[config.mk]
export PLATFORM = ihp-sg13g2
export DESIGN_NAME = byte_lane_packer
export DESIGN_NICKNAME = d
export VERILOG_FILES = /design/src/rtl/p2b_byte_pkg.sv /design/src/rtl/byte_out_reg.sv /design/src/rtl/byte_lane_packer.sv
export SDC_FILE = /design/constraint.sdc
export NUM_CORES = 1
export LEC_CHECK = 0
export BUFFER_PORTS_ARGS = -buffer_cell sg13g2_buf_1
export CORE_MARGIN = 30
export CORE_UTILIZATION = 51
export CTS_CLUSTER_DIAMETER = 100
export DETAILED_ROUTE_END_ITERATION = 10
export MAX_ROUTING_LAYER = Metal4
export PLACE_DENSITY = 0.83
export REMOVE_ABC_BUFFERS = 1
export SETUP_SLACK_MARGIN = 0.5
export SLEW_MARGIN = 20
export SYNTH_ARGS = -nofsm -noshare
export SYNTH_HDL_FRONTEND = slang
export SYNTH_HIERARCHICAL = 1
export SYNTH_SLANG_ARGS = --single-unit
[constraint.sdc]
create_clock -name byte_clk -period 1.11 [get_ports byte_clk]
set_input_delay 0.0555 -clock byte_clk [delete_from_list [all_inputs] [get_ports byte_clk]]
set_output_delay 0.0555 -clock byte_clk [all_outputs]
set_load 0.03 [all_outputs]
[src/rtl/p2b_byte_pkg.sv]
// Shared widths, FSM encoding and lane-mapping helpers for the byte lane packer.
// The offset helper defines where stream byte k lands on the 64-bit lane bus.
package p2b_byte_pkg;

   localparam int BYTE_W = 8;
   localparam int BUS_W  = 64;
   localparam int CNT_W  = 4;

   typedef enum logic {
      ST_FILL = 1'b0,
      ST_FULL = 1'b1
   } acc_state_t;

   function automatic int calc_bpw(input int lanes, input int gear);
      return (lanes * gear) / BYTE_W;
   endfunction

   // Each lane owns a 16-bit field; successive passes over the lanes fill the upper byte.
   function automatic int slot_offset(input int k, input int lanes);
      return 16 * (k % lanes) + BYTE_W * (k / lanes);
   endfunction

   function automatic bit lanes_legal(input int lanes);
      return (lanes == 1) || (lanes == 2) || (lanes == 4);
   endfunction

   function automatic bit gear_legal(input int gear);
      return (gear == 8) || (gear == 16);
   endfunction

endpackage

[src/rtl/byte_out_reg.sv]
// One-entry output register: loads a word when empty or draining, holds it
// stable while the consumer stalls.
module byte_out_reg
   import p2b_byte_pkg::*;
(
   input  logic             clk,
   input  logic             rst_n,
   input  logic             load_valid,
   output logic             load_ready,
   input  logic [BUS_W-1:0] load_data,
   input  logic             load_last,
   input  logic [CNT_W-1:0] load_cnt,
   output logic             word_valid,
   input  logic             word_ready,
   output logic [BUS_W-1:0] word_data,
   output logic             word_last,
   output logic [CNT_W-1:0] word_cnt
);

   // Valid/ready: a word moves when valid && ready on the same clock edge; a
   // presented word and its data stay unchanged until that edge.
   assign load_ready = !word_valid || word_ready;

   always_ff @(posedge clk or negedge rst_n) begin
      if (!rst_n) begin
         word_valid <= 1'b0;
         word_data  <= '0;
         word_last  <= 1'b0;
         word_cnt   <= '0;
      end else if (load_valid && load_ready) begin
         word_valid <= 1'b1;
         word_data  <= load_data;
         word_last  <= load_last;
         word_cnt   <= load_cnt;
      end else if (word_ready) begin
         word_valid <= 1'b0;
      end
   end

endmodule

[src/rtl/byte_lane_packer.sv]
// Packs a valid/ready byte stream into lane-interleaved 64-bit words for a
// byte-lane TX bus, padding short words at packet end.
module byte_lane_packer
   import p2b_byte_pkg::*;
#(
   parameter int          NUM_TX_LANE = 4,
   parameter int          TX_GEAR     = 16,
   parameter logic [7:0]  PAD_BYTE    = 8'h00
) (
   input  logic        byte_clk,
   input  logic        rst_n,
   input  logic        s_byte_valid,
   input  logic [7:0]  s_byte_data,
   input  logic        s_byte_last,
   output logic        s_byte_ready,
   input  logic        byte_ready,
   output logic        byte_en,
   output logic [63:0] byte_dout,
   output logic        byte_last,
   output logic [3:0]  byte_cnt,
   output logic [31:0] byte_total
);

   localparam int               BPW      = calc_bpw(NUM_TX_LANE, TX_GEAR);
   localparam logic [CNT_W-1:0] LAST_IDX = CNT_W'(BPW - 1);

   generate
      if (!lanes_legal(NUM_TX_LANE) || !gear_legal(TX_GEAR)) begin : g_bad_param
         $error("byte_lane_packer: NUM_TX_LANE must be 1/2/4 and TX_GEAR 8/16");
      end
   endgenerate

   // Empty staging word: pad in every used slot, zero on unused lanes/bytes.
   function automatic logic [BUS_W-1:0] pad_word();
      logic [BUS_W-1:0] w;
      w = '0;
      for (int k = 0; k < BPW; k++) begin
         w[slot_offset(k, NUM_TX_LANE) +: BYTE_W] = PAD_BYTE;
      end
      return w;
   endfunction

   localparam logic [BUS_W-1:0] PAD_WORD = pad_word();

   acc_state_t       state;
   acc_state_t       state_nx;
   logic [CNT_W-1:0] idx;
   logic [BUS_W-1:0] stage;
   logic             stage_last;
   logic [CNT_W-1:0] stage_cnt;
   logic             take;
   logic             closing;
   logic             load_ready;

   assign s_byte_ready = (state == ST_FILL);
   assign take         = s_byte_valid && s_byte_ready;
   assign closing      = take && ((idx == LAST_IDX) || s_byte_last);

   always_comb begin
      state_nx = state;
      case (state)
         ST_FILL: if (closing)    state_nx = ST_FULL;
         ST_FULL: if (load_ready) state_nx = ST_FILL;
         default:                 state_nx = ST_FILL;
      endcase
   end

   always_ff @(posedge byte_clk or negedge rst_n) begin
      if (!rst_n) state <= ST_FILL;
      else        state <= state_nx;
   end

   always_ff @(posedge byte_clk or negedge rst_n) begin
      if (!rst_n) begin
         idx        <= '0;
         stage      <= PAD_WORD;
         stage_last <= 1'b0;
         stage_cnt  <= '0;
      end else if (take) begin
         for (int k = 0; k < BPW; k++) begin
            if (idx == CNT_W'(k)) stage[slot_offset(k, NUM_TX_LANE) +: BYTE_W] <= s_byte_data;
         end
         if (closing) begin
            idx        <= '0;
            stage_last <= s_byte_last;
            stage_cnt  <= idx + 1'b1;
         end else begin
            idx <= idx + 1'b1;
         end
      end else if ((state == ST_FULL) && load_ready) begin
         // Word handed off: refill the staging word with pad for the next packet.
         stage      <= PAD_WORD;
         stage_last <= 1'b0;
      end
   end

   byte_out_reg u_out_reg (
      .clk        (byte_clk),
      .rst_n      (rst_n),
      .load_valid (state == ST_FULL),
      .load_ready (load_ready),
      .load_data  (stage),
      .load_last  (stage_last),
      .load_cnt   (stage_cnt),
      .word_valid (byte_en),
      .word_ready (byte_ready),
      .word_data  (byte_dout),
      .word_last  (byte_last),
      .word_cnt   (byte_cnt)
   );

   always_ff @(posedge byte_clk or negedge rst_n) begin
      if (!rst_n)                     byte_total <= '0;
      else if (byte_en && byte_ready) byte_total <= byte_total + 32'(byte_cnt);
   end

endmodule

[ihp-sg13g2_excerpts/config.mk]
# Excerpt of ihp-sg13g2/config.mk
# The design's config.mk overrides what is set with ?=.
export DONT_USE_CELLS += \
sg13g2_lgcp_1 \
sg13g2_sighold \
sg13g2_slgcp_1 \
sg13g2_dfrbp_2
export CORE_MARGIN ?= 17.5
export PLACE_DENSITY ?= 0.65
export MIN_ROUTING_LAYER    ?= Metal2
export MAX_ROUTING_LAYER    ?= Metal5
[ihp-sg13g2_excerpts/tech.lef]
# Excerpt of ihp-sg13g2/lef/sg13g2_tech.lef
LAYER Metal1
  TYPE ROUTING ;
  DIRECTION HORIZONTAL ;
  PITCH 0.42 ;
  WIDTH 0.16 ;
END Metal1
LAYER Metal2
  TYPE ROUTING ;
  DIRECTION VERTICAL ;
  PITCH 0.48 ;
  WIDTH 0.20 ;
END Metal2
LAYER Metal3
  TYPE ROUTING ;
  DIRECTION HORIZONTAL ;
  PITCH 0.42 ;
  WIDTH 0.20 ;
END Metal3
LAYER Metal4
  TYPE ROUTING ;
  DIRECTION VERTICAL ;
  PITCH 0.48 ;
  WIDTH 0.20 ;
END Metal4
LAYER Metal5
  TYPE ROUTING ;
  DIRECTION HORIZONTAL ;
  PITCH 0.42 ;
  WIDTH 0.20 ;
END Metal5
# Excerpt of ihp-sg13g2/lef/sg13g2_stdcell.lef
SITE CoreSite
  CLASS CORE ;
  SIZE 0.48 BY 3.78 ;
END CoreSite
[ihp-sg13g2_excerpts/setRC.tcl]
# Excerpt of ihp-sg13g2/setRC.tcl
# Resistance in kohm and capacitance in pF, per um of wire. Final timing uses extracted values instead.
set_layer_rc -layer Metal2 -resistance 2.53519E-03 -capacitance 1.69121E-04
set_layer_rc -layer Metal3 -resistance 1.54329E-03 -capacitance 1.82832E-04
set_layer_rc -layer Metal4 -resistance 6.31424E-04 -capacitance 1.66454E-04
set_layer_rc -layer Metal5 -resistance 6.84051E-04 -capacitance 8.57431E-05
set_wire_rc -signal -resistance 2.07259E-03 -capacitance 1.73072E-04
set_wire_rc -clock -resistance 2.48603E-03 -capacitance 1.44812E-04
[ihp-sg13g2_excerpts/cells.lib]
/* Parts of the Liberty data used for synthesis and timing (excerpt, values as in the source). It
   holds, for a selection of cell families, the type with the most total area after synthesis of run
   1. It also covers part of the worst setup path after layout of run 1. Delay tables are given for
   some arcs of that path. Where several tables fit an arc's edges, the slowest sets its delay;
   tables that set no delay on this path are left out. Everything else is left out. */
/* ihp-sg13g2/lib/sg13g2_stdcell_typ_1p20V_25C.lib */
library (sg13g2_stdcell_typ_1p20V_25C) {
  delay_model : table_lookup;
  capacitive_load_unit (1,pf);
  leakage_power_unit : "1pW";
  time_unit : "1ns";
  voltage_unit : "1V";
  nom_temperature : 25;
  nom_voltage : 1.2;
  operating_conditions (sg13g2_stdcell_typ_1p20V_25C) {
    process : 1;
    temperature : 25;
    voltage : 1.2;
  }
  lu_table_template (TIMING_DELAY_7x7ds1) {
    variable_1 : input_net_transition;
    variable_2 : total_output_net_capacitance;
  }
  cell (sg13g2_a21o_1) {
    area : 12.7008;
    pin (X) {
      direction : "output";
      function : "((A1*A2)+B1)";
      timing () {
        related_pin : "B1";
        timing_sense : positive_unate;
        timing_type : combinational;
        when : "(A1 * !A2)";
        cell_rise (TIMING_DELAY_7x7ds1) {
          index_1 ("0.0186, 0.0966, 0.174, 0.3294, 0.6408, 1.263, 2.5074");
          index_2 ("0.001, 0.0234, 0.039, 0.0648, 0.108, 0.18, 0.3");
          values ( \
            "0.0528939, 0.119182, 0.162454, 0.234033, 0.353477, 0.552233, 0.883901", \
            "0.0869486, 0.154797, 0.198204, 0.269648, 0.389098, 0.588219, 0.919637", \
            "0.1082, 0.178382, 0.221807, 0.293328, 0.412742, 0.611809, 0.94361", \
            "0.137853, 0.21279, 0.256154, 0.327663, 0.447181, 0.64617, 0.977618", \
            "0.178423, 0.263195, 0.306937, 0.377996, 0.497731, 0.696729, 1.02797", \
            "0.22932, 0.331993, 0.376173, 0.446838, 0.56613, 0.765371, 1.09687", \
            "0.294517, 0.42102, 0.470715, 0.5439, 0.663556, 0.86313, 1.19448" \
          );
        }
      }
    }
    pin (A1) {
      direction : "input";
      capacitance : 0.00271758;
    }
    pin (A2) {
      direction : "input";
      capacitance : 0.00280734;
    }
    pin (B1) {
      direction : "input";
      capacitance : 0.00263163;
    }
  }
  cell (sg13g2_and2_1) {
    area : 9.072;
    cell_leakage_power : 137.61;
    pin (X) {
      direction : "output";
      function : "(A*B)";
    }
    pin (A) {
      direction : "input";
      capacitance : 0.00254256;
    }
    pin (B) {
      direction : "input";
      capacitance : 0.00253612;
    }
  }
  cell (sg13g2_and3_1) {
    area : 12.7008;
    pin (X) {
      direction : "output";
      function : "(A*B*C)";
      timing () {
        related_pin : "C";
        timing_sense : positive_unate;
        timing_type : combinational;
        cell_rise (TIMING_DELAY_7x7ds1) {
          index_1 ("0.0186, 0.0966, 0.174, 0.3294, 0.6408, 1.263, 2.5074");
          index_2 ("0.001, 0.0234, 0.039, 0.0648, 0.108, 0.18, 0.3");
          values ( \
            "0.102966, 0.178324, 0.22243, 0.294124, 0.413739, 0.612853, 0.944214", \
            "0.132, 0.208011, 0.252019, 0.323793, 0.443281, 0.642261, 0.973695", \
            "0.152779, 0.230248, 0.274508, 0.346346, 0.466001, 0.665074, 0.997022", \
            "0.18448, 0.264937, 0.309197, 0.381143, 0.500783, 0.699853, 1.03113", \
            "0.230182, 0.31692, 0.361601, 0.433694, 0.553215, 0.752401, 1.08406", \
            "0.288852, 0.39, 0.4359, 0.508476, 0.62829, 0.827051, 1.15799", \
            "0.366046, 0.489932, 0.541633, 0.617824, 0.73948, 0.938305, 1.27002" \
          );
        }
      }
    }
    pin (A) {
      direction : "input";
      capacitance : 0.00253572;
    }
    pin (B) {
      direction : "input";
      capacitance : 0.00251441;
    }
    pin (C) {
      direction : "input";
      capacitance : 0.00252248;
    }
  }
  cell (sg13g2_buf_8) {
    area : 23.5872;
    cell_leakage_power : 692.69;
    pin (X) {
      direction : "output";
      function : "A";
    }
    pin (A) {
      direction : "input";
      capacitance : 0.00856578;
    }
  }
  cell (sg13g2_dfrbpq_1) {
    area : 48.9888;
    cell_leakage_power : 510.516;
    pin (Q) {
      direction : "output";
      function : "IQ";
    }
    pin (CLK) {
      direction : "input";
      capacitance : 0.00276968;
    }
    pin (D) {
      direction : "input";
      capacitance : 0.00141962;
    }
    pin (RESET_B) {
      direction : "input";
      capacitance : 0.00508666;
    }
    ff (IQ,IQN) {
      clear : "RESET_B'";
      clocked_on : "CLK";
      next_state : "D";
    }
  }
  cell (sg13g2_dfrbpq_2) {
    area : 50.8032;
    pin (Q) {
      direction : "output";
      function : "IQ";
      timing () {
        related_pin : "CLK";
        timing_sense : non_unate;
        timing_type : rising_edge;
        cell_rise (TIMING_DELAY_7x7ds1) {
          index_1 ("0.0186, 0.0966, 0.174, 0.3294, 0.6408, 1.263, 2.5074");
          index_2 ("0.001, 0.0468, 0.078, 0.1296, 0.216, 0.36, 0.6");
          values ( \
            "0.167479, 0.239245, 0.282804, 0.354412, 0.474129, 0.673521, 1.006", \
            "0.205028, 0.276785, 0.320311, 0.392013, 0.511729, 0.711206, 1.04357", \
            "0.230715, 0.302456, 0.345941, 0.417511, 0.537241, 0.736556, 1.0695", \
            "0.269105, 0.340814, 0.384362, 0.455974, 0.575667, 0.774967, 1.10725", \
            "0.3243, 0.396061, 0.439583, 0.511148, 0.630938, 0.830225, 1.16242", \
            "0.400433, 0.47233, 0.515871, 0.587529, 0.707205, 0.906748, 1.23883", \
            "0.502744, 0.575123, 0.618683, 0.690349, 0.810033, 1.00941, 1.34157" \
          );
        }
      }
    }
    pin (CLK) {
      direction : "input";
      capacitance : 0.00277906;
    }
    pin (D) {
      direction : "input";
      capacitance : 0.00142328;
    }
    pin (RESET_B) {
      direction : "input";
      capacitance : 0.00513072;
    }
    ff (IQ,IQN) {
      clear : "RESET_B'";
      clocked_on : "CLK";
      next_state : "D";
    }
  }
  cell (sg13g2_mux2_1) {
    area : 18.144;
    cell_leakage_power : 246.339;
    pin (X) {
      direction : "output";
      function : "(!S*A0)+(S*A1)";
    }
    pin (A0) {
      direction : "input";
      capacitance : 0.00278055;
    }
    pin (A1) {
      direction : "input";
      capacitance : 0.00288461;
    }
    pin (S) {
      direction : "input";
      capacitance : 0.00505031;
    }
  }
  cell (sg13g2_xnor2_1) {
    area : 14.5152;
    cell_leakage_power : 194.767;
    pin (Y) {
      direction : "output";
      function : "!(A^B)";
    }
    pin (A) {
      direction : "input";
      capacitance : 0.00562179;
    }
    pin (B) {
      direction : "input";
      capacitance : 0.00508831;
    }
  }
}
## After elaboration in Yosys (flattened, before gate mapping)

Index checks and enable logic that the tools add are counted.

- Output and inout port bits: 103
- Input bits: 13
- Flip-flop bits (word level): 176
- Logic and storage cells: 75

- $add $sub $neg: 2
- Equality and inequality tests: 16
- Reductions and logical operators: 20
- Bitwise operators: 1
- Mux-type cells: 19

Operators by type and width:

| cell | count |
|---|---|
| $mux W64 | 2 |
| $mux W8 | 8 |
| $add A32 B4 Y32 | 1 |
| $reduce_and A2 Y1 | 10 |
| $ne A2 B1 Y1 const B | 9 |
| $eq A4 B3 Y1 const B | 4 |
| $eq A4 B2 Y1 const B | 2 |
| $mux W1 | 7 |
| $add A4 B1 Y4 const B | 1 |
| $eq A4 B1 Y1 const B | 1 |
| $logic_and A1 B1 Y1 | 4 |
| $logic_not A4 Y1 | 1 |
| $mux W4 | 1 |
| $reduce_bool A2 Y1 | 2 |
| $logic_or A1 B1 Y1 | 2 |
| $pmux W1 S2 | 1 |
| $logic_not A1 Y1 | 1 |
| $not A1 Y1 | 1 |

## Longest topological paths before layout

Gate-level depths: netlist of run 1.

- Word-level depth: 5
- Gate-level depth with buffers: 7

## Modules after synthesis

Netlist of run 1, hierarchy kept.

By module, submodules not included:

| module | cells an instance | area an instance (µm²) | seq. area each (µm²) | instances |
|---|---|---|---|---|
| byte_lane_packer | 366 | 8485.7 | 5192.8 | 1 |
| byte_out_reg | 150 | 4964.2 | 3429.2 | 1 |

## Least setup slack after synthesis of run 1

OpenSTA, ideal clock, no wires.

- Kind: register -> register
- Start point: reg byte_total[15]
- End point: reg byte_total[31]
- Cell stages (with the launch flop): 7
- Arrival time: 1094 ps
- Setup slack: -110 ps
- Buffers on the path: 1
- Period minus slack after synthesis: 1220 ps
- Setup time: 126 ps
- Required time: 984 ps
- Path through: dfrbpq_1 and3_1 and4_1 buf_8 nand4_1 nor4_1 xor2_1

- Word-level cells in the longest chain between the ends: 1

Ends and longest elaborated chain:

| element | line | RTL |
|---|---|---|
| start, declared | byte_lane_packer.sv:21 | `output logic [31:0] byte_total` |
| start signal, assigned | byte_lane_packer.sv:114 | `else if (byte_en && byte_ready) byte_total <= byte_total + 32'(byte_cnt);` |
| $add A32 B4 Y32 | byte_lane_packer.sv:114 |  |

No other way between the ends.
A chain may end at the register's enable or synchronous reset.

## Final worst setup path of run 1

- Start point: reg byte_total[0]
- End point: reg byte_total[13]

Same word-level chain as after synthesis.

## The excerpt's cells in the synthesized netlist of run 1

Instances and area:

| library cell | count | area of all instances (µm²) |
|---|---|---|
| dfrbpq_1 | 176 | 8622.0 |
| mux2_1 | 124 | 2249.9 |
| xnor2_1 | 34 | 493.5 |
| buf_8 | 10 | 235.9 |
| and2_1 | 22 | 199.6 |
| a21o_1 | 6 | 76.2 |
| and3_1 | 5 | 63.5 |
| other types (26) | 139 | 1509.4 |
| total | 516 | 13449.9 |

## Worst setup path after layout of run 1, arc by arc

Loads are pin plus wire capacitance. Wire resistance can move a delay away from a plain table lookup.

- Kind: register -> register
- Launch clock arrival: 0.3680 ns

Arcs:

| library cell | timing arc | edge in and out | wire delay to the input (ns) | input transition (ns) | load capacitance (pF) | cell delay (ns) |
|---|---|---|---|---|---|---|
| dfrbpq_2 | CLK->Q | rise->rise | 0.0000 | 0.0258 | 0.0160 | 0.1944 |
| and3_1 | C->X | rise->rise | 0.0002 | 0.0454 | 0.0104 | 0.1447 |
| a21o_1 | B1->X | rise->rise | 0.0002 | 0.0588 | 0.0137 | 0.1084 |
| a21o_2 | A2->X | rise->rise | 0.0002 | 0.0679 | 0.0393 | 0.1760 |
| buf_8 | A->X | rise->rise | 0.0011 | 0.0948 | 0.0359 | 0.1064 |
| nand4_1 | D->Y | rise->fall | 0.0005 | 0.0334 | 0.0173 | 0.2178 |
| xnor2_1 | A->Y | fall->fall | 0.0004 | 0.2190 | 0.0104 | 0.1808 |

- Arrival time: 1.4992 ns
- Required time: 1.3423 ns
- Setup slack: -0.1569 ns

==> metrics.cfg, run 1 <==
[place]
hpwl_um = 19440
portBuffers = 115
place_congestion = 0.6932
dpl_worst_slack_ps = -45.15

[sta]
period_share_pct = 114.1
max-slew-margin-rel_pct = 89.88
setup_violations = 28
maxSlewViolCount = 0
worst_slack_ps = -156.9
hold_viol = 0
worst_pin_slew_ps = 253.6
rsz0062_at_grt = true
fin_worst_skew_ps = 7.353
fin_crit_ps = 1267
fmax_mhz = 789.3
fin_hold_ws_ps = 37.35
tns_ps = -1498
fanout_violations = 1

[detailed_routing]
ant_nets = 0
wl_um = 34080
routedWlPerCell_um = 37.66
first_pass_iters = 4
drt_iter0_markers = 460
detail_route.vias_per_cell = 6.360
vias = 5756
route.detailed.drc = 0

[logic_synthesis]
avgSynthCellArea_um2 = 26.07
synth_area_um2 = 13450
yosysUniqueCellTypes = 33
ys_warn_count = 4
synth_xor_area_share_pct = 3.885
synth.area.mux_share_pct = 18.06
synth_simple_gate_area_share_pct = 7.028
synth_compound_area_share_pct = 2.480
seq_area_frac_synth_pct = 64.10
ys_ff_latch = 176
yosys_most_used_dff = dfrbpq_1
synth_comb_area_leader = multiplexers
syn_inst = 516

[final_layout]
antenna_cells = 0
layout.area.seq_um2 = 8803
multi_input_area_um2 = 4315
layout-drive-gt1-share_pct = 43.87
n_fill_cell = 735
post-route-util_pct = 80.99
final_nets = 904
syn_to_final_growth_pct = 54.65

[die]
n_tap_cell = 0
start_util_pct = 52.37
rows = 42
chipHeight_um = 222.4
die_x_um = 222.4
dieArea_um2 = 49460
core_region_area_um2 = 25680
boundaryPins = 116

[global_routing]
grt_start_max_net_pins = 17
use_metal3_pct = 12.18
antenna_found_initial = 0
grt.busiest_layer = Metal2
grtUsageTotal_pct = 11.39
grt_pass1_wl_um = 45780
grt_use_metal4_pct = 0.07994
grt_pass1_vias = 5730
metal2_usage_pct = 21.68
grt-ovfl-total = 0

[setup_path]
crit_required_ps = 1340
ff2ff_setup_slack_ps = -160
crit_fanout = 6
critPathKind = flop to flop
slowest_stage = nand4_1
critPathLaunchType = flop
arrival_ps = 1500
cp_num_buf_inv = 1
crit_family = simple AND/OR/NAND/NOR gates
cp_cell_sequence = and3_1 > a21o_1 > a21o_2 > buf_8 > nand4_1 > xnor2_1
cp-end-kind = flop
crit_path_max_incr_delay_ps = 220

[outcome]
violations = max-fanout violations, negative setup slack
status = complete, but fails checks

[power_and_ir_drop]
leakage_uw = 0.6006
vdd_drop_max_mv = 14.97
total_power_uw = 25040
power.density_nw_per_um2 = 1204

[cts]
clk_path_buf_depth = 3
cts_buffers = 49
clkSinkCount = 176
cts_root_buf = buf_8
path_clk_slew_ps = 30
htree_levels = 5
clock_latency_ps = 370
cts_tree = built

[run]
maxCapViolations = 0

[min_path]
hold_class = input port to flop

[path summary, 6_finish.rpt]
kind                                      startpoint                                   to  cells after the start
hold / removal                        s_byte_data[4]                stage[52]$_DFFE_PN0P_                      3
max in group asynchronous                      rst_n                stage[14]$_DFFE_PN0P_                      4
setup reg to reg           byte_total[0]$_DFFE_PN0P_           byte_total[13]$_DFFE_PN0P_                      6
min in group asynchronous                      rst_n  u_out_reg/word_data[13]$_DFFE_PN0P_                      2
setup / recovery           byte_total[0]$_DFFE_PN0P_           byte_total[13]$_DFFE_PN0P_                      6
hold reg to reg             stage_cnt[0]$_DFFE_PN0P_             stage_cnt[0]$_DFFE_PN0P_                      2
[Yosys cell counts (4+ instances only)]
master    count  area (um^2)
dfrbpq_1    176         8622
mux2_1      124         2250
xnor2_1      34        493.5
and2_1       22        199.6
nand4_1      18        196.0
o21ai_1      15        136.1
nand2_1      14        101.6
buf_1        10        72.58
buf_8        10        235.9
nand3_1      10        90.72
mux2_2        9        179.6
buf_2         8        72.58
inv_1         7        38.10
a21o_1        6        76.20
a22oi_1       6        65.09
buf_4         6        87.09
and3_1        5        63.50
nand2b_1      5        45.36
nor2_1        5        36.29
and4_1        4        58.06
[logic make-up (layout without fill, tap and decap cells)]
group	Yosys count	after routing
mux	133	133
xor+xnor	36	36
simple gates	96	96
buf+inv	43	432
flops	176	176
compound gates	32	32
[metrics by stage]
step                cell area (um^2)  instances
global placement               14810        704
CTS                            19570        851
finish                         20800        905
floorplan                      12890        480
detailed placement             14810        704
global route                   20800        905
[sequential cells by signal, summed over array words and instances, names as in the netlist]
name,cells
u_out_reg/word_last,1
stage_last,1
stage,64
idx,4
u_out_reg/word_valid,1
u_out_reg/word_cnt,4
u_out_reg/word_data,64
byte_total,32
state,1
stage_cnt,4
[layer usage]
metal   wire (um)  part of all wire, %
Metal2      19170                   56
Metal3      13580                   40
Metal4       1341                  3.9
Metal5          0                    0
[what timing repair did]
item | in CTS | in global routing
setup endpoints to repair | 279 | 279
pin swaps | 37 | 44
resized for setup | 486 | 100
hold endpoints to repair | 2 | 0
setup buffers | 79 | 54
hold buffers | 3 | 0
[report_power, final]
| part | internal [uW] | switching, uW |
|---|---|---|
| sequential | 11000 | 861 |
| combinational | 4080 | 2610 |
| clock | 4320 | 2150 |
| total | 19400 | 5630 |
[placed cells by master (no fill, tap or decap), types with 3 or more instances in the layout]
cell             n
buf_4            6
dfrbpq_1        76
and3_1           4
a22oi_1          6
nand2_1          5
buf_2           32
and2_1          13
buf_1          153
inv_1           22
mux2_1         124
dfrbpq_2       100
o21ai_1         15
nand2_2         11
and2_2          10
buf_16          43
a21o_1           5
nand4_1         18
nand2b_1         5
and4_2           3
nand3_1         10
nor2_1           4
buf_8          172
mux2_2           9
xnor2_1         34
dlygate4sd3_1    3
[worst reg2reg max path: stages, from the launching register on]
cell	delay [ps]
dfrbpq_2	190
and3_1	140
a21o_1	110
a21o_2	180
buf_8	110
nand4_1	220
xnor2_1	180
[final cells by class]
| cell class | count | area share, % |
|---|---|---|
| inverters | 7 | 0.2442 |
| clock buffers | 49 | 7.231 |
| flip-flops and latches | 176 | 42.32 |
| multi-input cells | 297 | 20.74 |
| clock inverters | 16 | 0.4187 |
| repair buffers | 360 | 29.04 |
No activity file was read; power rests on OpenSTA's default activity.
==> inputs of run 2 (changes only) <==
Settings changed: CORE_UTILIZATION 51 to 50, PLACE_DENSITY 0.83 to 0.82.
==> run 2 against run 1 <==
Net effect:
- the run still ends with max-fanout violations, negative setup slack unresolved
- via count down 0.26%
- routed wire length up 3.5%
- die area up 1.5%
- flip-flop and latch count unchanged
- power up 1.5%
- hold slack better by 9.3 ps
- critical path depth down 1
- sequential share of layout area down 0.61 points
- sequential power about the same
- utilization down 1.7 points
- setup slack worse by 17 ps
- largest cell class unchanged
==> metrics.cfg, run 2 (synthesis results as in run 1) <==
[setup_path]
arrival_ps = 1510  ; was 1500 ps
crit_path_max_incr_delay_ps = 220  ; about the same
critPathLaunch = byte_total[22]$_DFFE_PN0P_  ; was byte_total[0]$_DFFE_PN0P_
cp-end-kind = flop  ; unchanged
crit_required_ps = 1340  ; about the same
critPathKind = flop to flop  ; unchanged
reg2reg_from = byte_total[22]$_DFFE_PN0P_  ; was byte_total[0]$_DFFE_PN0P_
slowest_stage = dfrbpq_2  ; was nand4_1
cp_cell_sequence = and4_1 > and4_2 > and3_2 > nand4_1 > xnor2_1  ; was and3_1 > a21o_1 > a21o_2 > buf_8 > nand4_1 > xnor2_1
crit_fanout = 4  ; was 6
critPathLaunchType = flop  ; unchanged

[sta]
worst_pin_slew_ps = 266.5  ; was 253.6 ps
rsz0062_at_grt = true  ; unchanged
fin_crit_ps = 1284  ; was 1267 ps
maxSlewViolCount = 0  ; unchanged
fin_worst_skew_ps = 11.76  ; was 7.353 ps
period_share_pct = 115.6  ; was 114.1%
fmax_mhz = 779.0  ; was 789.3 MHz
tns_ps = -2454  ; was -1498 ps
max-slew-margin-rel_pct = 89.37  ; was 89.88%
fanout_violations = 1  ; unchanged
worst_slack_ps = -173.7  ; was -156.9 ps
setup_violations = 55  ; was 28
hold_viol = 0  ; unchanged

[cts]
clkSinkCount = 176  ; unchanged
clk_path_buf_depth = 3  ; unchanged
cts_root_buf = buf_8  ; unchanged
clock_latency_ps = 380  ; was 370 ps
cts_tree = built  ; unchanged
htree_levels = 5  ; unchanged
path_clk_slew_ps = 30  ; about the same
cts_buffers = 49  ; unchanged

[global_routing]
grt_pass1_vias = 5790  ; was 5,730
grt-ovfl-total = 0  ; unchanged
grt_pass1_wl_um = 47270  ; was 45,780 um
antenna_found_initial = 0  ; unchanged
grtUsageTotal_pct = 11.53  ; was 11.39%
grt_start_max_net_pins = 17  ; unchanged

[detailed_routing]
first_pass_iters = 4  ; unchanged
ant_nets = 0  ; unchanged
wl_um = 35280  ; was 34,080 um
route.detailed.drc = 0  ; unchanged
detail_route.vias_per_cell = 6.372  ; was 6.360
vias = 5741  ; was 5,756
routedWlPerCell_um = 39.16  ; was 37.66 um
drt_iter0_markers = 330  ; was 460

[power_and_ir_drop]
seq_power_share_pct = 46.8  ; was 47.4%
total_power_uw = 25410  ; was 25,040 uW
p_clk_share_pct = 25.5  ; was 25.8%
p_switching_uw = 5728  ; was 5626 uW
leakage_uw = 0.6479  ; was 0.6006 uW
power.density_nw_per_um2 = 1204  ; about the same
vdd_drop_max_mv = 18.94  ; was 14.97 mV
power_frac_comb_pct = 27.7  ; was 26.7%
p_sw_share_pct = 22.55  ; was 22.47%
internal_power_uw = 19680  ; was 19,410 uW

[die]
start_util_pct = 50.56  ; was 52.37%
chipHeight_um = 224.0  ; was 222.4 um
boundaryPins = 116  ; unchanged
dieArea_um2 = 50180  ; was 49,460 um^2
n_tap_cell = 0  ; unchanged
rows = 43  ; was 42
core_region_area_um2 = 26600  ; was 25,680 um^2
die_x_um = 224.0  ; was 222.4 um

[final_layout]
layout_common_cells = 183 x buf_8, 135 x buf_1, 124 x mux2_1, 100 x dfrbpq_2, 76 x dfrbpq_1  ; was 172 x buf_8, 153 x buf_1, 124 x mux2_1, 100 x dfrbpq_2, 76 x dfrbpq_1
final_common_cell = buf_8  ; unchanged
final_nets = 900  ; was 904
layout-drive-gt1-share_pct = 45.28  ; was 43.87%
syn_to_final_growth_pct = 56.91  ; was 54.65%
antenna_cells = 0  ; unchanged
post-route-util_pct = 79.33  ; was 80.99%
top_regs = stage x64, u_out_reg/word_data x64, byte_total x32  ; unchanged

[min_path]
min_from = s_byte_last  ; was s_byte_data[4]
hold_class = input port to flop  ; unchanged

[outcome]
status = complete, but fails checks  ; unchanged
violations = max-fanout violations, negative setup slack  ; unchanged

[place]
hpwl_um = 19460  ; was 19,440 um
portBuffers = 115  ; unchanged
dpl_worst_slack_ps = -107.7  ; was -45.15 ps
place_congestion = 0.7348  ; was 0.6932

[run]
maxCapViolations = 0  ; unchanged

run 2: cell types whose count changed in the layout (fill, tap and decap cells not counted), sizes merged:
cell         change
dlygate4sd3      -1
buf              -3
run 2: what timing repair did:
action / CTS / global route
endpoints found under the hold margin: 1 / 0
setup buffers: 92 / 38
endpoints found under the setup margin: 279 / 279
cloned: 0 / 0
hold buffers: 2 / 0
gates resized for setup: 507 / 98
pin swaps: 51 / 34
run 2: power by group through the flow:
stage,clock [uW],sequential [uW],combinational [uW]
floorplan,0,12300,1390
global placement,0,11400,3690
detailed placement,0,11500,3770
CTS,6400,11800,6260
global route,6780,12000,7370
finish,6480,11900,7050
run 2: worst paths after layout:
kind / to / slack (ps) / cells past startpoint
worst min-delay path: idx[2]$_DFFE_PN0P_ / 50 / 4
worst min register to register: stage_cnt[2]$_DFFE_PN0P_ / 280 / 2
worst max register to register: byte_total[29]$_DFFE_PN0P_ / -170 / 5
max in group asynchronous: u_out_reg/word_data[30]$_DFFE_PN0P_ / 590 / 3
worst max-delay path: byte_total[29]$_DFFE_PN0P_ / -170 / 5
min in group asynchronous: u_out_reg/word_data[13]$_DFFE_PN0P_ / 70 / 1
run 2: cell type report:
class	instances	area [um^2]
inverter	7	50.80
timing repair buffer	356	6350
fill	786	5499
clock buffer	49	1504
multi-input combinational	297	4309
sequential	176	8803
clock inverter	16	87.09
run 2: metal layers:
layer,wire (um),up-vias,share of wire (%),GRT usage [%]
Metal4,1463,0,4.1,0.1879
Metal1,-,2720,-,-
Metal5,0,-,0,-
Metal2,20140,2817,57,22.09
Metal3,13680,204,39,12.15
run 2: worst max-delay path, delay by kind of cell (launching register included):
kind | cells | cell delay (ps)
xor+xnor | 1 | 150
flops | 1 | 220
simple gates | 4 | 760
run 2: stage by stage:
| step | hold WS, ps | std cells | instance area (um^2) |
|---|---|---|---|
| after CTS | 12.45 | 863 | 19990 |
| after floorplan | 152.5 | 480 | 12890 |
| final | 46.65 | 901 | 21110 |
| after global placement | 266.0 | 704 | 14920 |
| after detailed placement | 271.7 | 704 | 14920 |
| after global routing | 12.09 | 901 | 21110 |
==> inputs of run 3 (changes only) <==
Settings changed: MAX_ROUTING_LAYER Metal4 to unset.
==> run 3 against run 2 <==
Net effect:
- the run still ends with max-fanout violations, negative setup slack unresolved
- non-clock buffer count is 1 higher
- global-route usage is 3.2 points lower
- die area stayed put
- clock-buffer cell count stayed put
==> metrics.cfg, run 3 (synthesis results as in run 1) <==
[sta]
fanout_violations = 1  ; unchanged
fin_worst_skew_ps = 9.858  ; was 11.76 ps
maxSlewViolCount = 0  ; unchanged
fin_hold_ws_ps = 49.49  ; was 46.65 ps
hold_viol = 0  ; unchanged
setup_violations = 24  ; was 55
max-slew-margin-rel_pct = 89.27  ; was 89.37%
fin_crit_ps = 1227  ; was 1284 ps
period_share_pct = 110.6  ; was 115.6%
fmax_mhz = 814.9  ; was 779.0 MHz
rsz0062_at_grt = true  ; unchanged
worst_pin_slew_ps = 269.0  ; was 266.5 ps
worst_slack_ps = -117.2  ; was -173.7 ps

[detailed_routing]
routedWlPerCell_um = 37.98  ; was 39.16 um
dr_wl_metal4_um = 1454  ; was 1463 um
vias = 5683  ; was 5,741
ant_nets = 0  ; unchanged
route.detailed.drc = 0  ; unchanged
wl_um = 34260  ; was 35,280 um
detail_route.vias_per_cell = 6.300  ; was 6.372
first_pass_iters = 4  ; unchanged
drt_iter0_markers = 329  ; was 330
metal2_length_um = 19400  ; was 20,140 um
wl_metal3_um = 13400  ; was 13,680 um

[setup_path]
worst-path-stages = 5  ; unchanged
crit_family = simple AND/OR/NAND/NOR gates  ; unchanged
critPathKind = flop to flop  ; unchanged
arrival_ps = 1470  ; was 1510 ps
r2r_cells = 5  ; unchanged
cp-end-kind = flop  ; unchanged
crit_required_ps = 1350  ; was 1340 ps
slowest_stage = and4_2  ; was dfrbpq_2
crit_fanout = 8  ; was 4
crit_path_max_incr_delay_ps = 230  ; was 220 ps
critPathLaunchType = flop  ; unchanged
cp_num_buf_inv = 1  ; was 0
cp_cell_sequence = and4_1 > and4_2 > buf_2 > nand4_1 > xnor2_1  ; was and4_1 > and4_2 > and3_2 > nand4_1 > xnor2_1

[cts]
cts_tree = built  ; unchanged
clock_latency_ps = 380  ; about the same
cts_buffers = 49  ; unchanged
clk_path_buf_depth = 3  ; unchanged
clkSinkCount = 176  ; unchanged
htree_levels = 5  ; unchanged
path_clk_slew_ps = 30  ; about the same
cts_root_buf = buf_8  ; unchanged

[die]
core_region_area_um2 = 26600  ; unchanged
n_tap_cell = 0  ; unchanged
dieArea_um2 = 50180  ; unchanged
start_util_pct = 50.56  ; unchanged
chipHeight_um = 224.0  ; unchanged
die_x_um = 224.0  ; unchanged
boundaryPins = 116  ; unchanged
rows = 43  ; unchanged

[power_and_ir_drop]
power_frac_comb_pct = 27.7  ; about the same
total_power_uw = 25360  ; was 25,410 uW
power.density_nw_per_um2 = 1204  ; about the same
leakage_uw = 0.6519  ; was 0.6479 uW
seq_power_share_pct = 46.8  ; about the same
vdd_drop_max_mv = 18.89  ; was 18.94 mV
p_sw_share_pct = 22.39  ; was 22.55%
p_clk_share_pct = 25.4  ; was 25.5%
internal_power_uw = 19680  ; about the same
p_switching_uw = 5679  ; was 5728 uW

[final_layout]
top_regs = stage x64, u_out_reg/word_data x64, byte_total x32  ; unchanged
n_fill_cell = 776  ; was 786
antenna_cells = 0  ; unchanged
layout-drive-gt1-share_pct = 45.45  ; was 45.28%
post-route-util_pct = 79.15  ; was 79.33%
finalNonFillerCells = 902  ; was 901
final_common_cell = buf_8  ; unchanged
layout_common_cells = 184 x buf_8, 134 x buf_1, 124 x mux2_1, 100 x dfrbpq_2, 76 x dfrbpq_1  ; was 183 x buf_8, 135 x buf_1, 124 x mux2_1, 100 x dfrbpq_2, 76 x dfrbpq_1
final_nets = 901  ; was 900
syn_to_final_growth_pct = 56.56  ; was 56.91%

[place]
portBuffers = 115  ; unchanged
hpwl_um = 19460  ; unchanged
place_congestion = 0.5854  ; was 0.7348
dp_cells = 704  ; unchanged
dpl_worst_slack_ps = -107.7  ; unchanged

[outcome]
violations = max-fanout violations, negative setup slack  ; unchanged
status = complete, but fails checks  ; unchanged

[run]
maxCapViolations = 0  ; unchanged

[global_routing]
grt_start_max_net_pins = 17  ; unchanged
grtUsageTotal_pct = 8.338  ; was 11.53%
grt-ovfl-total = 0  ; unchanged
antenna_found_initial = 0  ; unchanged
grt_pass1_vias = 5740  ; was 5,790
grt_pass1_wl_um = 47250  ; was 47,270 um

[min_path]
hold_path_depth = 4  ; unchanged
hold_class = input port to flop  ; unchanged

==> run 3: cell types whose count changed in the layout (fill, tap and decap cells not counted) <==
cell	before	now
buf_2	29	32
buf_16	47	45
buf_8	183	184
buf_1	135	134
==> run 3: layout make-up <==
class / count / area (um^2) / share of cell area, %
clock buffer: 49 / 1504 / 7.143
clock inverter: 16 / 87.09 / 0.4136
inverter: 7 / 50.80 / 0.2413
multi-input combinational: 297 / 4309 / 20.46
sequential: 176 / 8803 / 41.81
timing repair buffer: 357 / 6303 / 29.93
==> run 3: worst reg2reg max path, stage delays in order (launching register included) <==
cell and delay (ps):
dfrbpq_1 190, and4_1 190, and4_2 230, buf_2 160
nand4_1 190, xnor2_1 150
==> run 3: power groups by stage <==
stage / Clock [uW] / Combinational (uW) / Sequential (uW)
floorplan: 0 / 1390 / 12300
global placement: 0 / 3690 / 11400
detailed placement: 0 / 3770 / 11500
CTS: 6400 / 6260 / 11800
global route: 6760 / 7370 / 12000
finish: 6450 / 7030 / 11900
==> run 3: final timing paths <==
path                                            from                                  end  slack (ps)
max                        byte_total[7]$_DFFE_PN0P_           byte_total[16]$_DFFE_PN0P_        -120
min                                      s_byte_last                   idx[2]$_DFFE_PN0P_          50
max reg2reg                byte_total[7]$_DFFE_PN0P_           byte_total[16]$_DFFE_PN0P_        -120
min reg2reg                 stage_cnt[2]$_DFFE_PN0P_             stage_cnt[2]$_DFFE_PN0P_         280
max in group asynchronous                      rst_n                stage[45]$_DFFE_PN0P_         580
min in group asynchronous                      rst_n  u_out_reg/word_data[13]$_DFFE_PN0P_          80
==> run 3: layer usage <==
layer   global-route usage, %  share of wire (%)  vias up
Metal1                      -                  -     2723
Metal2                  22.08                 57     2728
Metal3                  12.14                 39      230
Metal4                 0.2392                4.2        2
Metal5                      0             0.0029        -
==> run 3: per-stage QoR <==
stage / setup TNS [ps] / instance area, um^2
floorplan: -39700 / 12890
global placement: 0 / 14920
detailed placement: -606.9 / 14920
CTS: -65.90 / 19990
global route: -3795 / 21060
finish: -1431 / 21060
==> run 3: repair_timing <==
| action | in CTS | in global routing |
|---|---|---|
| endpoints found under the hold margin | 1 | 0 |
| pin swaps | 51 | 33 |
| setup endpoints to repair | 279 | 279 |
| hold buffers | 2 | 0 |
| setup buffers | 92 | 39 |
| gates resized for setup | 507 | 97 |
